## src/rtl/riscv_mem_pkg.sv

```systemverilog
// Shared definitions for the MEM-stage load/store unit.
//   - funct3 encodings for loads and stores
//   - FSM state enum (IDLE, REQ, DONE)
//   - helpers for alignment and store byte enables
package riscv_mem_pkg;

    localparam logic [2:0] F3_B  = 3'b000;
    localparam logic [2:0] F3_H  = 3'b001;
    localparam logic [2:0] F3_W  = 3'b010;
    localparam logic [2:0] F3_BU = 3'b100;
    localparam logic [2:0] F3_HU = 3'b101;

    typedef enum logic [1:0] {
        IDLE = 2'd0,
        REQ  = 2'd1,
        DONE = 2'd2
    } memState_e;

    // Access size is carried in funct3[1:0]: 00 byte, 01 half, 1x word.
    function automatic logic isAligned(input logic [2:0] funct3, input logic [1:0] lane);
        case (funct3[1:0])
            2'b00:   isAligned = 1'b1;
            2'b01:   isAligned = ~lane[0];
            default: isAligned = (lane == 2'b00);
        endcase
    endfunction

    function automatic logic [3:0] byteEnable(input logic [2:0] funct3, input logic [1:0] lane);
        case (funct3[1:0])
            2'b00:   byteEnable = 4'b0001 << lane;
            2'b01:   byteEnable = 4'b0011 << lane;
            default: byteEnable = 4'b1111;
        endcase
    endfunction

endpackage

```

## src/rtl/load_extender.sv

```systemverilog
// Combinational load-data formatter.
//   rdata  : 32-bit word read from the data bus
//   lane   : byte offset of the access within the word
//   funct3 : load type (B, H, W, BU, HU)
//   result : selected lane, sign- or zero-extended to 32 bits
module load_extender
    import riscv_mem_pkg::*;
(
    input  logic [31:0] rdata,
    input  logic [1:0]  lane,
    input  logic [2:0]  funct3,
    output logic [31:0] result
);

    logic [31:0] shifted;

    // Bring the addressed lane down to bit 0 before extending.
    assign shifted = rdata >> {lane, 3'b000};

    always_comb begin
        result = rdata;
        case (funct3)
            F3_B:    result = {{24{shifted[7]}}, shifted[7:0]};
            F3_H:    result = {{16{shifted[15]}}, shifted[15:0]};
            F3_BU:   result = {24'h0, shifted[7:0]};
            F3_HU:   result = {16'h0, shifted[15:0]};
            F3_W:    result = rdata;
            default: result = rdata;
        endcase
    end

endmodule

```

## src/rtl/mem_access_unit.sv

```systemverilog
// MEM-stage load/store unit. Takes the EX->MEM access, runs one req/ack
// transaction on the data bus and stalls the front of the pipeline until it
// completes.
//   clk, reset                     : clock, synchronous active-high reset
//   ALUOutM, StoreCounterOutM      : byte address, right-justified store data
//   ALUSelectM[2:0]                : funct3 (access size / signedness)
//   MemReadM, MemWriteM            : load / store present in MEM
//   mem_req/we/addr/wdata/be       : bus request fields, stable while mem_req
//   mem_ack, mem_rdata             : one-cycle completion and read word
//   StallM                         : freezes IF..EX and the EX/MEM register
//   LoadDataW, LoadValidW          : extended load result and its pulse
//   MisalignM, BusErrM             : dropped-access / timeout / illegal pulses
//   stateDbg                       : current FSM state
// Valid/ready: a request is offered while mem_req is high with all fields held
// constant; the transfer completes on the single cycle mem_ack is high, and
// any mem_ack seen outside REQ is ignored.
module mem_access_unit
    import riscv_mem_pkg::*;
#(
    parameter int TIMEOUT_CYCLES = 255
) (
    input  logic        clk,
    input  logic        reset,
    input  logic [31:0] ALUOutM,
    input  logic [31:0] StoreCounterOutM,
    input  logic [5:0]  ALUSelectM,
    input  logic        MemReadM,
    input  logic        MemWriteM,
    output logic        mem_req,
    output logic        mem_we,
    output logic [31:0] mem_addr,
    output logic [31:0] mem_wdata,
    output logic [3:0]  mem_be,
    input  logic        mem_ack,
    input  logic [31:0] mem_rdata,
    output logic        StallM,
    output logic [31:0] LoadDataW,
    output logic        LoadValidW,
    output logic        MisalignM,
    output logic        BusErrM,
    output logic [1:0]  stateDbg
);

    localparam logic [15:0] TIMEOUT_LAST = 16'(TIMEOUT_CYCLES - 1);

    memState_e   state;
    logic [15:0] timeoutCnt;
    logic [2:0]  funct3Q;
    logic [1:0]  laneQ;
    logic        isLoadQ;
    logic        errQ;
    logic [31:0] extData;

    logic access, illegal, aligned, startAccess, inIdle;
    logic unusedSelBits;

    assign unusedSelBits = ^ALUSelectM[5:3];

    assign access      = MemReadM | MemWriteM;
    assign illegal     = MemReadM & MemWriteM;
    assign aligned     = isAligned(ALUSelectM[2:0], ALUOutM[1:0]);
    assign startAccess = access & ~illegal & aligned;
    assign inIdle      = (state == IDLE) & ~reset;

    // Stall is combinational in IDLE so the EX/MEM register holds the access
    // on the very cycle it is detected. Reset forces every output low.
    assign StallM     = ~reset & (((state == IDLE) & startAccess) | (state == REQ));
    assign MisalignM  = inIdle & access & ~illegal & ~aligned;
    assign BusErrM    = (inIdle & illegal) | (~reset & (state == DONE) & errQ);
    assign LoadValidW = ~reset & (state == DONE) & isLoadQ & ~errQ;
    assign stateDbg   = state;

    load_extender u_loadExtender (
        .rdata  (mem_rdata),
        .lane   (laneQ),
        .funct3 (funct3Q),
        .result (extData)
    );

    always_ff @(posedge clk) begin
        if (reset) begin
            state      <= IDLE;
            timeoutCnt <= 16'h0;
            mem_req    <= 1'b0;
            mem_we     <= 1'b0;
            mem_addr   <= 32'h0;
            mem_wdata  <= 32'h0;
            mem_be     <= 4'h0;
            funct3Q    <= 3'b000;
            laneQ      <= 2'b00;
            isLoadQ    <= 1'b0;
            errQ       <= 1'b0;
            LoadDataW  <= 32'h0;
        end else begin
            case (state)
                IDLE: begin
                    errQ <= 1'b0;
                    if (startAccess) begin
                        state      <= REQ;
                        timeoutCnt <= 16'h0;
                        mem_req    <= 1'b1;
                        mem_we     <= MemWriteM;
                        mem_addr   <= {ALUOutM[31:2], 2'b00};
                        mem_be     <= MemWriteM ? byteEnable(ALUSelectM[2:0], ALUOutM[1:0]) : 4'b1111;
                        mem_wdata  <= MemWriteM ? (StoreCounterOutM << {ALUOutM[1:0], 3'b000}) : 32'h0;
                        funct3Q    <= ALUSelectM[2:0];
                        laneQ      <= ALUOutM[1:0];
                        isLoadQ    <= MemReadM;
                    end
                end
                REQ: begin
                    // An ack on the final allowed cycle still wins over the timeout.
                    if (mem_ack) begin
                        state   <= DONE;
                        mem_req <= 1'b0;
                        if (isLoadQ) begin
                            LoadDataW <= extData;
                        end
                    end else if (timeoutCnt == TIMEOUT_LAST) begin
                        state     <= DONE;
                        mem_req   <= 1'b0;
                        errQ      <= 1'b1;
                        LoadDataW <= 32'h0;
                    end else begin
                        timeoutCnt <= timeoutCnt + 16'h1;
                    end
                end
                DONE: begin
                    state <= IDLE;
                end
                default: begin
                    state <= IDLE;
                end
            endcase
        end
    end

endmodule
```

## config.mk

```make
export PLATFORM = ihp-sg13g2
export DESIGN_NAME = mem_access_unit
export DESIGN_NICKNAME = d
export VERILOG_FILES = /design/src/rtl/riscv_mem_pkg.sv /design/src/rtl/load_extender.sv /design/src/rtl/mem_access_unit.sv
export SDC_FILE = /design/constraint.sdc
export NUM_CORES = 1
export LEC_CHECK = 0
export ABC_CLOCK_PERIOD_IN_PS = 2300
export BUFFER_PORTS_ARGS = -buffer_cell sg13g2_buf_4
export CORE_ASPECT_RATIO = 1.25
export CORE_MARGIN = 20
export CORE_UTILIZATION = 57
export DETAILED_ROUTE_END_ITERATION = 8
export GPL_TIMING_DRIVEN = 0
export PLACE_DENSITY = 0.92
export SLEW_MARGIN = 5
export SYNTH_ARGS = -nofsm -noshare
export SYNTH_HDL_FRONTEND = slang
export SYNTH_SLANG_ARGS = --single-unit
export TNS_END_PERCENT = 100
```

## constraint.sdc

```tcl
create_clock -name clk -period 2.3 [get_ports clk]
set_input_delay 0.23 -clock clk [delete_from_list [all_inputs] [get_ports clk]]
set_output_delay 0.23 -clock clk [all_outputs]
set_load 0.05 [all_outputs]
```

After elaboration in Yosys (flattened, before gate mapping)
Cells that the tools add are included.

word-level totals
  flip-flop bits (word level) = 125
  input bits = 107
  output and inout bits = 108
  logic and storage cells = 87

cells by class
  add/sub/neg operators = 1
  eq/ne operators = 13
  shift operators = 4
  mux-type cells = 23
  bitwise gates (word level) = 22
  reduce and logical (&&, ||, !) cells = 12

operator list
  operator                                               number
  two-way mux 32 bit                                     4
  one-hot mux 32 bit (4 select lines)                    1
  two-way mux 16 bit                                     3
  one-hot mux 16 bit (2 select lines)                    1
  << shifter 32 x 5 -> 32 bit                            1
  right shift 32 x 5 -> 16 bit                           1
  adder 16 x 1 -> 16 bit, second input constant          1
  == test 16 x 8 -> 1 bit, second input constant         1
  bitwise AND 1 bit                                      14
  AND reduction 3 bit                                    3
  one-hot mux 4 bit (2 select lines)                     1
  == test 3 bit, second input constant                   2
  logical NOT 2 bit                                      3
  two-way mux 2 bit                                      3
  inequality test 2 bit, second input constant           3
  one-hot mux 1 bit (2 select lines)                     3
  two-way mux 1 bit                                      5
  inverter 1 bit                                         5
  == test 2 x 1 -> 1 bit, second input constant          2
  two-way mux 4 bit                                      1
  inequality test 2 x 1 -> 1 bit, second input constant  2
  one-hot mux 2 bit (2 select lines)                     1
  AND reduction 2 bit                                    2
  AND reduction 4 bit                                    1
  other kinds (8)                                        11

Logic depth before layout (Yosys ltp)
Gate-level depths: netlist of the first run.

  word-level depth = 7
  depth in mapped cells = 9
  mapped depth without buffers = 5

Hierarchy
Synthesis of the first run repeated with hierarchy kept, for this count alone.

unflattened totals
  cell total of the unflattened synthesis = 702
  area total of the unflattened synthesis = 11866.2 µm²

modules (own cells, without submodules)
  module           instances  cells each  area each (µm²)  seq. area each (µm²)
  mem_access_unit  1          612         10729.2          6123.6
  load_extender    1          90          1137.1           0.0

Least setup slack after synthesis of the first run
OpenSTA, ideal clock, no wires.

  path kind = input -> output
  start point = input reset
  end point = output MisalignM
  arrival time = 1.132 ns
  required time = 2.070 ns
  path slack = 0.938 ns
  stages = 4
  buffers on the path = 3
  cells stage by stage = buf_1 buf_1 buf_1 nor3_1

on the way
  longest elaborated chain between the ends = 5

ends and longest elaborated chain
  item                            line                   RTL
  start, declared                 mem_access_unit.sv:23  input logic reset,
  inverter 1 bit                  mem_access_unit.sv:63  assign inIdle = (state == IDLE) & ~reset;
  bitwise AND 1 bit               mem_access_unit.sv:63
  bitwise AND 1 bit (3 in a row)  mem_access_unit.sv:68  assign MisalignM = inIdle & access & ~illegal & ~aligned;
  end, declared                   mem_access_unit.sv:39  output logic MisalignM,

Every way passes these cells.

Worst setup path in the final report of the first run
  start point = register laneQ[0]
  end point = register LoadDataW[28]

on the way
  longest elaborated chain between the ends = 4

ends and longest elaborated chain
  item                                 line                    RTL
  start, declared                      mem_access_unit.sv:49   logic [1:0] laneQ;
  start signal, assigned               mem_access_unit.sv:107  laneQ <= ALUOutM[1:0];
  right shift 32 x 5 -> 16 bit         load_extender.sv:18     assign shifted = rdata >> {lane, 3'b000};
  one-hot mux 32 bit (4 select lines)  load_extender.sv:22     case (funct3)
  two-way mux 32 bit                   mem_access_unit.sv:116  if (isLoadQ) begin
  two-way mux 32 bit                   mem_access_unit.sv:113  if (mem_ack) begin
  end signal, assigned                 mem_access_unit.sv:117  LoadDataW <= extData;
  end, declared                        mem_access_unit.sv:37   output logic [31:0] LoadDataW,

Every way passes these cells. The select of a mux whose other input is x is not followed.
A chain may end at the register's enable or synchronous reset.

==> key figures, run 1 <==
Worst setup path
  – Number of cell instances on the worst register-to-register path: 9
  – Number of buffer and inverter instances along the worst setup path: 5
  – Crit-path max FO: 8
  – Cell type group with the largest total delay on the critical path: buffers and inverters
  – Type of origin of the critical path: flip-flop
  – Crit path required time: 2.52 ns
  – FF-to-FF Start: laneQ[0]
  – Data arrival time at the worst-slack endpoint: 1.99 ns
  – Crit Path Class: flip-flop to flip-flop
  – Maximum cell stage delay along the critical path: 0.31 ns
  – Flop2flop setup slack: 0.53 ns
  – Type of destination of the critical path: flip-flop
  – Ordered list of cells on the worst path: buf_4 > buf_1 > mux4_1 > and2_1 > o21ai_1 > buf_4 > buf_8 > buf_1 > nand3_1
  – Reg-to-reg endpoint: LoadDataW[28]
  – Highest-delay cell along the critical path: mux4_1

STA
  – Final sum of negative setup slack: 0 ns
  – Minimum clock period after layout: 1.77 ns
  – Normalized max-slew margin: 83.0%
  – Achievable frequency: 565 MHz
  – Final period utilization: 77.0%
  – Fin. max-slew vios: 0
  – Pins over their fanout limit: 1
  – Transition at the pin with the smallest max-transition slack: 0.426 ns
  – Unrepaired setup endpoints after global routing: false
  – # setup viols final: 0
  – Maximum clock skew at final layout: 0.00620 ns
  – Count of endpoints failing hold in the final timing report: 0

GRT
  – Maximum number of pins on one net before global-route repair: 17
  – Global router's overall resource usage: 13.8%
  – Number of antenna violations at the first check in global routing: 0
  – Global route overflow: 0
  – Number of global-route vias before repair: 7,027
  – Wire length of the first global-routing pass: 52.6 mm

Place
  – HPWL after DPL: 25.9 mm
  – Weighted congestion at the end of routability-driven global placement: 0.582
  – Count of buffers inserted at the top-level ports: 205

Clocking
  – Number of H-tree levels: 5
  – Clock latency of the later-clocked register in the worst-skew pair: 0.37 ns
  – # clock sinks: 125
  – Buffer levels on the longest clock path: 3
  – TritonCTS clock tree: built
  – Clock transition time at the flip-flop clock pins of the worst setup and hold paths: 0.02 ns
  – Clock buffer count from CTS: 49
  – # Post-CTS Setup Buffers: 0
  – Count of cells resized by post-cts repair: 0
  – Root buffer selected by CTS: buf_8

Status
  – Violated checks: max-fanout violations
  – Status: finished with violations

Die
  – X dimension of the die: 170 microns
  – Die Area: 0.0343 sq mm
  – Tap cell count: 0
  – Row count: 42
  – Starting density of the core: 58.4%
  – Standard cell core area: 0.0205 sq mm
  – Number of top-level pins: 215
  – Die Y-Extent: 202 microns

Cells and area
  – Post-layout utilization of the core: 87.3%
  – Final antenna diode count: 0
  – Area growth syn-to-layout: 49.3%
  – Fraction of final layout cells with drive strength greater than 1: 25.0%
  – Number of nets in the layout: 1,292

Logic synthesis
  – Share of synthesized area occupied by flip-flops and latches: 51.1%
  – Primary FF master, synth: dfrbpq_1
  – Synth top area cells: dfrbpq_1 (51%), nand2_1 (8.7%), a21oi_1 (6.2%)
  – Netlist area before placement: 0.0120 sq mm
  – Synth area leader: dfrbpq_1
  – Syn Inst Count: 746
  – Portion of synthesized cell area occupied by the leading cell type: 51.1%
  – Number of distinct library cells after synthesis: 36
  – Average instance area after synthesis: 16.1 sq um
  – Synthesis-stage register bit count: 125
  – Total of warnings raised by yosys: 1

Worst hold path
  – Worst Hold End: mem_addr[31]
  – Cell count of the worst hold path: 3
  – Hold_sp: ALUOutM[31]
  – Worst min-delay path class: input pin to flip-flop

Route
  – DRT Wirelength: 37.3 mm
  – Average detailed-routed wire length per instance: 31.5 microns
  – ANT nets after route: 0
  – Vias after detailed routing: 7,458
  – DRC violations left: 0
  – Iteration count of the initial detailed-routing pass: 5
  – Average via count per standard cell: 6.29
  – First DRT Iteration DRCs: 671

Pwr
  – Leakage power figure: 0.344 uW
  – Power per cell area: 374 mW/mm^2
  – Largest voltage drop on the vdd net: 8.83 mV

Job
  – Max-capacitance violation count: 0
cells in the mapped netlist (2+ instances only):
cell      instances
nor2_2            4
a21oi_2           2
buf_2            18
o21ai_1          46
nor3_1            8
nand4_1          11
or3_1             4
mux2_1           25
nor4_2            3
a22oi_1          48
buf_4             8
inv_1            24
nor2b_1          22
nand3b_1          2
xnor2_1           2
or2_1             2
buf_8             6
nand2b_1          9
buf_1            29
and2_1            6
and4_1            3
nor2_1           43
and3_1            2
a21oi_1          82
nand3_1          44
a21o_1            7
xor2_1           10
dfrbpq_1        125
nand2_1         144
worst register-to-register path: stages, from the launching register on:
cell and delay [ns]:
dfrbpq_1 0.21, buf_4 0.12, buf_1 0.20, mux4_1 0.32, and2_1 0.10, o21ai_1 0.13, buf_4 0.16, buf_8 0.08
buf_1 0.16, nand3_1 0.14
area by class of cell:
class / instances / area, sq um
fillers: 647 / 2610
inverters: 24 / 131
clock buffers: 49 / 1500
flip-flops and latches: 125 / 6120
multi-input cells: 534 / 5080
clock inverters: 3 / 16.3
repair buffers: 263 / 3480
plain buffers: 61 / 631
tie cells: 127 / 922
per-layer routing:
| metal | global-route usage (%) | vias to the layer above | wire length, microns |
|---|---|---|---|
| Metal5 | 0 | - | 23 |
| Metal4 | 1.95 | 4 | 4210 |
| Metal3 | 18.4 | 502 | 14100 |
| Metal2 | 37.2 | 3522 | 19000 |
| Metal1 | - | 3430 | - |
layout by cell type (no fill, tap or decap), types with 7 or more instances in the layout:
cell,synthesis,final
a21o_1,7,7
a21oi_1,82,82
a22oi_1,48,48
buf_1,29,78
buf_16,0,16
buf_2,18,18
buf_4,8,213
buf_8,6,39
dfrbpq_1,125,125
dlygate4sd3_1,0,9
inv_1,24,27
mux2_1,25,25
nand2_1,144,144
nand2b_1,9,9
nand3_1,44,44
nand4_1,11,11
nor2_1,43,43
nor2b_1,22,22
nor3_1,8,8
o21ai_1,46,46
tiehi,1,125
xor2_1,10,10
registers in the layout (all words and copies together) (netlist names):
register and cells:
LoadDataW 32, isLoadQ 1, timeoutCnt 16, mem_be 4, mem_req 1, mem_wdata 32, mem_addr 30, errQ 1
laneQ 2, funct3Q 3, stateDbg 2, mem_we 1
power breakdown:
part / total (uW) / switching [uW] / internal [uW]
clock: 2930 / 868 / 2060
combinational: 698 / 418 / 280
sequential: 3070 / 31.5 / 3030
total: 6690 / 1320 / 5380
kinds of logic after synthesis:
logic type                Yosys count  share of synthesized area, %
muxes                              26                          4.10
xor gates and xnor gates           12                          1.45
DFF                               125                          51.1
buffers and inverters              85                          6.36
AOI/OAI and AO/OA                 185                          15.0
other                               2                         0.121
and+or+nand+nor                   311                          21.8
metrics by stage:
stage	instances	area (sq um)	hold WS, ns	power (uW)	setup slack, ns
after CTS	1177	17700	0.0155	6630	0.496
final	1186	17900	0.0333	6690	0.529
after global routing	1186	17900	0.0151	6840	0.406
after floorplan	871	12900	0.275	3440	0.938
after detailed placement	1125	16200	0.280	3730	0.543
after global placement	1076	15900	0.275	3690	0.983
how the worst max path moves through the flow:
stage | to | from | cells past startpoint
6_report | LoadDataW[28] | laneQ[0] | 9
2_1_floorplan | MisalignM | reset | 4
3_5_place_dp | LoadDataW[28] | laneQ[0] | 9
3_3_place_gp | StallM | reset | 5
5_1_grt | LoadDataW[28] | laneQ[0] | 9
4_1_cts | LoadDataW[28] | laneQ[0] | 9
repair_timing:
| item | 4_1_cts | 5_1_grt |
|---|---|---|
| setup endpoints to repair | 0 | 0 |
| hold buffers | 0 | 9 |
| endpoints found under the hold margin | 0 | 9 |
Power figures use the tool's default switching activity.
==> inputs of run 2 (changes only) <==
ABC_AREA = 1   (was unset)
ABC_CLOCK_PERIOD_IN_PS = 1700   (was 2300)
CORE_UTILIZATION = 53   (was 57)
PLACE_DENSITY = 0.86   (was 0.92)
clock period = 1.7 ns   (was 2.3 ns; I/O delays follow)
==> run 2 against run 1 <==
Compared with the run above: the run still ends with max-fanout violations unresolved; sequential share of layout area is 0.62 points lower; maximum frequency is 10% higher; synthesized cell count is 16% higher; critical path depth is 1 higher; flip-flop and latch count stayed put; sequential power is 38% higher; die area is 7.9% higher; final area is 1.9% higher; largest power group unchanged; non-clock buffer count is 5 higher.
==> key figures, run 2 <==
Worst setup path
  – Type of destination of the critical path: flip-flop (unchanged)
  – Data arrival time at the worst-slack endpoint: 1.84 ns (was 1.99 ns)
  – Crit Path Class: flip-flop to flip-flop (unchanged)
  – Crit path required time: 1.93 ns (was 2.52 ns)
  – Type of origin of the critical path: flip-flop (unchanged)
  – Crit-path max FO: 8 (unchanged)

Cells and area
  – Most common cell after layout, fill and taps aside: buf_4 (unchanged)
  – Area growth syn-to-layout: 48.4% (was 49.3%)
  – Count of non-filler cells in the finished layout: 1,314 (was 1,186)
  – Post-layout utilization of the core: 80.6% (was 87.3%)
  – Fraction of final layout cells with drive strength greater than 1: 23.7% (was 25.0%)
  – Final antenna diode count: 0 (unchanged)
  – Non-Filler Cell Area, Final: 0.0182 sq mm (was 0.0179 sq mm)
  – Number of nets in the layout: 1,420 (was 1,292)
  – Largest registers ranked by flip-flop count: LoadDataW x32, mem_wdata x32, mem_addr x30 (unchanged)
  – Commonest cells after routing, fill and taps aside: buf_4 (212), inv_1 (139), a21oi_1 (132), dfrbpq_1 (125), tiehi (125) (was buf_4 (213), nand2_1 (144), dfrbpq_1 (125), tiehi (125), a21oi_1 (82))

Logic synthesis
  – Share of synthesized area occupied by flip-flops and latches: 49.9% (was 51.1%)
  – Average instance area after synthesis: 14.1 sq um (was 16.1 sq um)
  – Dominant cell by count in the synthesized netlist: inv_1 (was nand2_1)
  – Primary FF master, synth: dfrbpq_1 (unchanged)
  – Syn Inst Count: 868 (was 746)
  – Synth top area cells: dfrbpq_1 (50%), a21oi_1 (9.8%), o21ai_1 (9.1%) (was dfrbpq_1 (51%), nand2_1 (8.7%), a21oi_1 (6.2%))
  – Number of distinct library cells after synthesis: 29 (was 36)
  – Leading post-synthesis cells by instance count: inv_1 (136), a21oi_1 (132), dfrbpq_1 (125) (was nand2_1 (144), dfrbpq_1 (125), a21oi_1 (82))
  – Netlist area before placement: 0.0123 sq mm (was 0.0120 sq mm)
  – Synthesis-stage register bit count: 125 (unchanged)
  – Synth area leader: dfrbpq_1 (unchanged)
  – Total of warnings raised by yosys: 1 (unchanged)
  – Portion of synthesized cell area occupied by the leading cell type: 49.9% (was 51.1%)

Die
  – Starting density of the core: 54.3% (was 58.4%)
  – Die Y-Extent: 210 microns (was 202 microns)
  – Row count: 44 (was 42)
  – Number of top-level pins: 215 (unchanged)
  – X dimension of the die: 176 microns (was 170 microns)
  – Die Area: 0.0370 sq mm (was 0.0343 sq mm)
  – Tap cell count: 0 (unchanged)
  – Standard cell core area: 0.0226 sq mm (was 0.0205 sq mm)

Place
  – Post-Place Cell Area: 0.0166 sq mm (was 0.0162 sq mm)
  – HPWL after DPL: 27.2 mm (was 25.9 mm)
  – Number of placed instances with taps included: 1,254 (was 1,125)
  – Weighted congestion at the end of routability-driven global placement: 0.602 (was 0.582)
  – Count of buffers inserted at the top-level ports: 206 (was 205)

Clocking
  – Clock transition time at the flip-flop clock pins of the worst setup and hold paths: 0.02 ns (about the same)
  – Root buffer selected by CTS: buf_8 (unchanged)
  – Number of H-tree levels: 5 (unchanged)
  – Clock buffer count from CTS: 49 (unchanged)
  – Buffer levels on the longest clock path: 3 (unchanged)
  – TritonCTS clock tree: built (unchanged)
  – Clock latency of the later-clocked register in the worst-skew pair: 0.36 ns (was 0.37 ns)
  – # clock sinks: 125 (unchanged)

Route
  – First DRT Iteration DRCs: 611 (was 671)
  – DRT Wirelength: 34.4 mm (was 37.3 mm)
  – ANT nets after route: 0 (unchanged)
  – Iteration count of the initial detailed-routing pass: 5 (unchanged)
  – Average detailed-routed wire length per instance: 26.2 microns (was 31.5 microns)
  – Average via count per standard cell: 5.69 (was 6.29)
  – DRC violations left: 0 (unchanged)
  – Vias after detailed routing: 7,471 (was 7,458)

STA
  – Unrepaired setup endpoints after global routing: false (unchanged)
  – Pins over their fanout limit: 1 (unchanged)
  – Fin. max-slew vios: 0 (unchanged)
  – Worst hold slack after final layout: 0.0139 ns (was 0.0333 ns)
  – Final period utilization: 94.6% (was 77.0%)
  – Maximum clock skew at final layout: 0.00567 ns (was 0.00620 ns)
  – Transition at the pin with the smallest max-transition slack: 0.244 ns (was 0.426 ns)
  – # setup viols final: 0 (unchanged)
  – Achievable frequency: 622 MHz (was 565 MHz)
  – Count of endpoints failing hold in the final timing report: 0 (unchanged)
  – Normalized max-slew margin: 90.3% (was 83.0%)
  – Minimum clock period after layout: 1.61 ns (was 1.77 ns)

GRT
  – Global router's overall resource usage: 12.6% (was 13.8%)
  – Number of antenna violations at the first check in global routing: 0 (unchanged)
  – Maximum number of pins on one net before global-route repair: 17 (unchanged)
  – Number of global-route vias before repair: 7,306 (was 7,027)
  – Global route overflow: 0 (unchanged)
  – Wire length of the first global-routing pass: 52.0 mm (was 52.6 mm)

Pwr
  – Largest voltage drop on the vdd net: 11.7 mV (was 8.83 mV)
  – Leakage power figure: 0.437 uW (was 0.344 uW)
  – Overall power consumption: 9420 uW (was 6690 uW)
  – Power per cell area: 517 mW/mm^2 (was 374 mW/mm^2)

Job
  – Max-capacitance violation count: 0 (unchanged)

Worst hold path
  – Worst min-delay path class: input pin to flip-flop (unchanged)

Status
  – Violated checks: max-fanout violations (unchanged)
  – Status: finished with violations (unchanged)
run 2: cell types whose count changed after synthesis, moves of 11 or more:
cell / change
inv_1: +112
o21ai_1: +77
a21oi_1: +50
a22oi_1: -25
mux2_1: -25
nand2_1: -22
nor2_1: -16
nor2b_1: -11
run 2: logic make-up after synthesis:
kind of cell,after synthesis,synth area share [%]
XOR/XNOR,1,0.118
other,2,0.118
flip-flops,125,49.9
buffers and inverters,200,11.0
AO/OA/AOI/OAI,281,21.2
AND/OR/NAND/NOR,259,17.7
run 2: where the power goes:
| part | switching [uW] | internal [uW] |
|---|---|---|
| registers | 60.2 | 4180 |
| logic | 787 | 473 |
| clock network | 1130 | 2790 |
run 2: path summary, 6_finish.rpt:
path                start  slack (ns)  cells past startpoint             to
max reg2reg   stateDbg[1]        0.09                     10  mem_wdata[20]
min            ALUOutM[3]        0.01                      3    mem_addr[3]
max           stateDbg[1]        0.09                     10  mem_wdata[20]
min reg2reg  mem_addr[31]        0.29                      2   mem_addr[31]
run 2: worst max-delay path: stages (launching register included):
cell and delay [ns]:
dfrbpq_1 0.22, nor2_1 0.16, nand3_1 0.11, buf_4 0.12, inv_2 0.05, buf_4 0.09, buf_1 0.17, buf_2 0.14
buf_1 0.19, o21ai_1 0.13, a21oi_1 0.09
run 2: area by class of cell:
type	instances	area [sq um]
clock inverters	3	16.3
flip-flops and latches	125	6120
inverters	140	773
fillers	884	4370
repair buffers	269	3520
clock buffers	49	1500
multi-input cells	541	4790
tie cells	127	922
plain buffers	60	573
run 2: through the flow:
stage / setup slack [ns] / TNS, ns
finish: 0.0921 / 0
global route: 0.00848 / 0
CTS: 0.00591 / 0
detailed placement: -0.0394 / -0.230
global placement: 0.336 / 0
floorplan: 0.534 / 0
run 2: repair_timing:
action / in CTS / in global routing
hold buffers: 6 / 1
endpoints found under the setup margin: 8 / 8
hold endpoints to repair: 6 / 1
gates resized for setup: 0 / 3
setup buffers: 1 / 0
pin swaps: 1 / 0
run 2: layer usage:
layer   global-route usage, %  vias up  wire, microns
Metal2                   34.1     3379          17800
Metal4                  0.968        3           2970
Metal1                      -     3710              -
Metal5                      0        -             10
Metal3                   17.3      379          13700
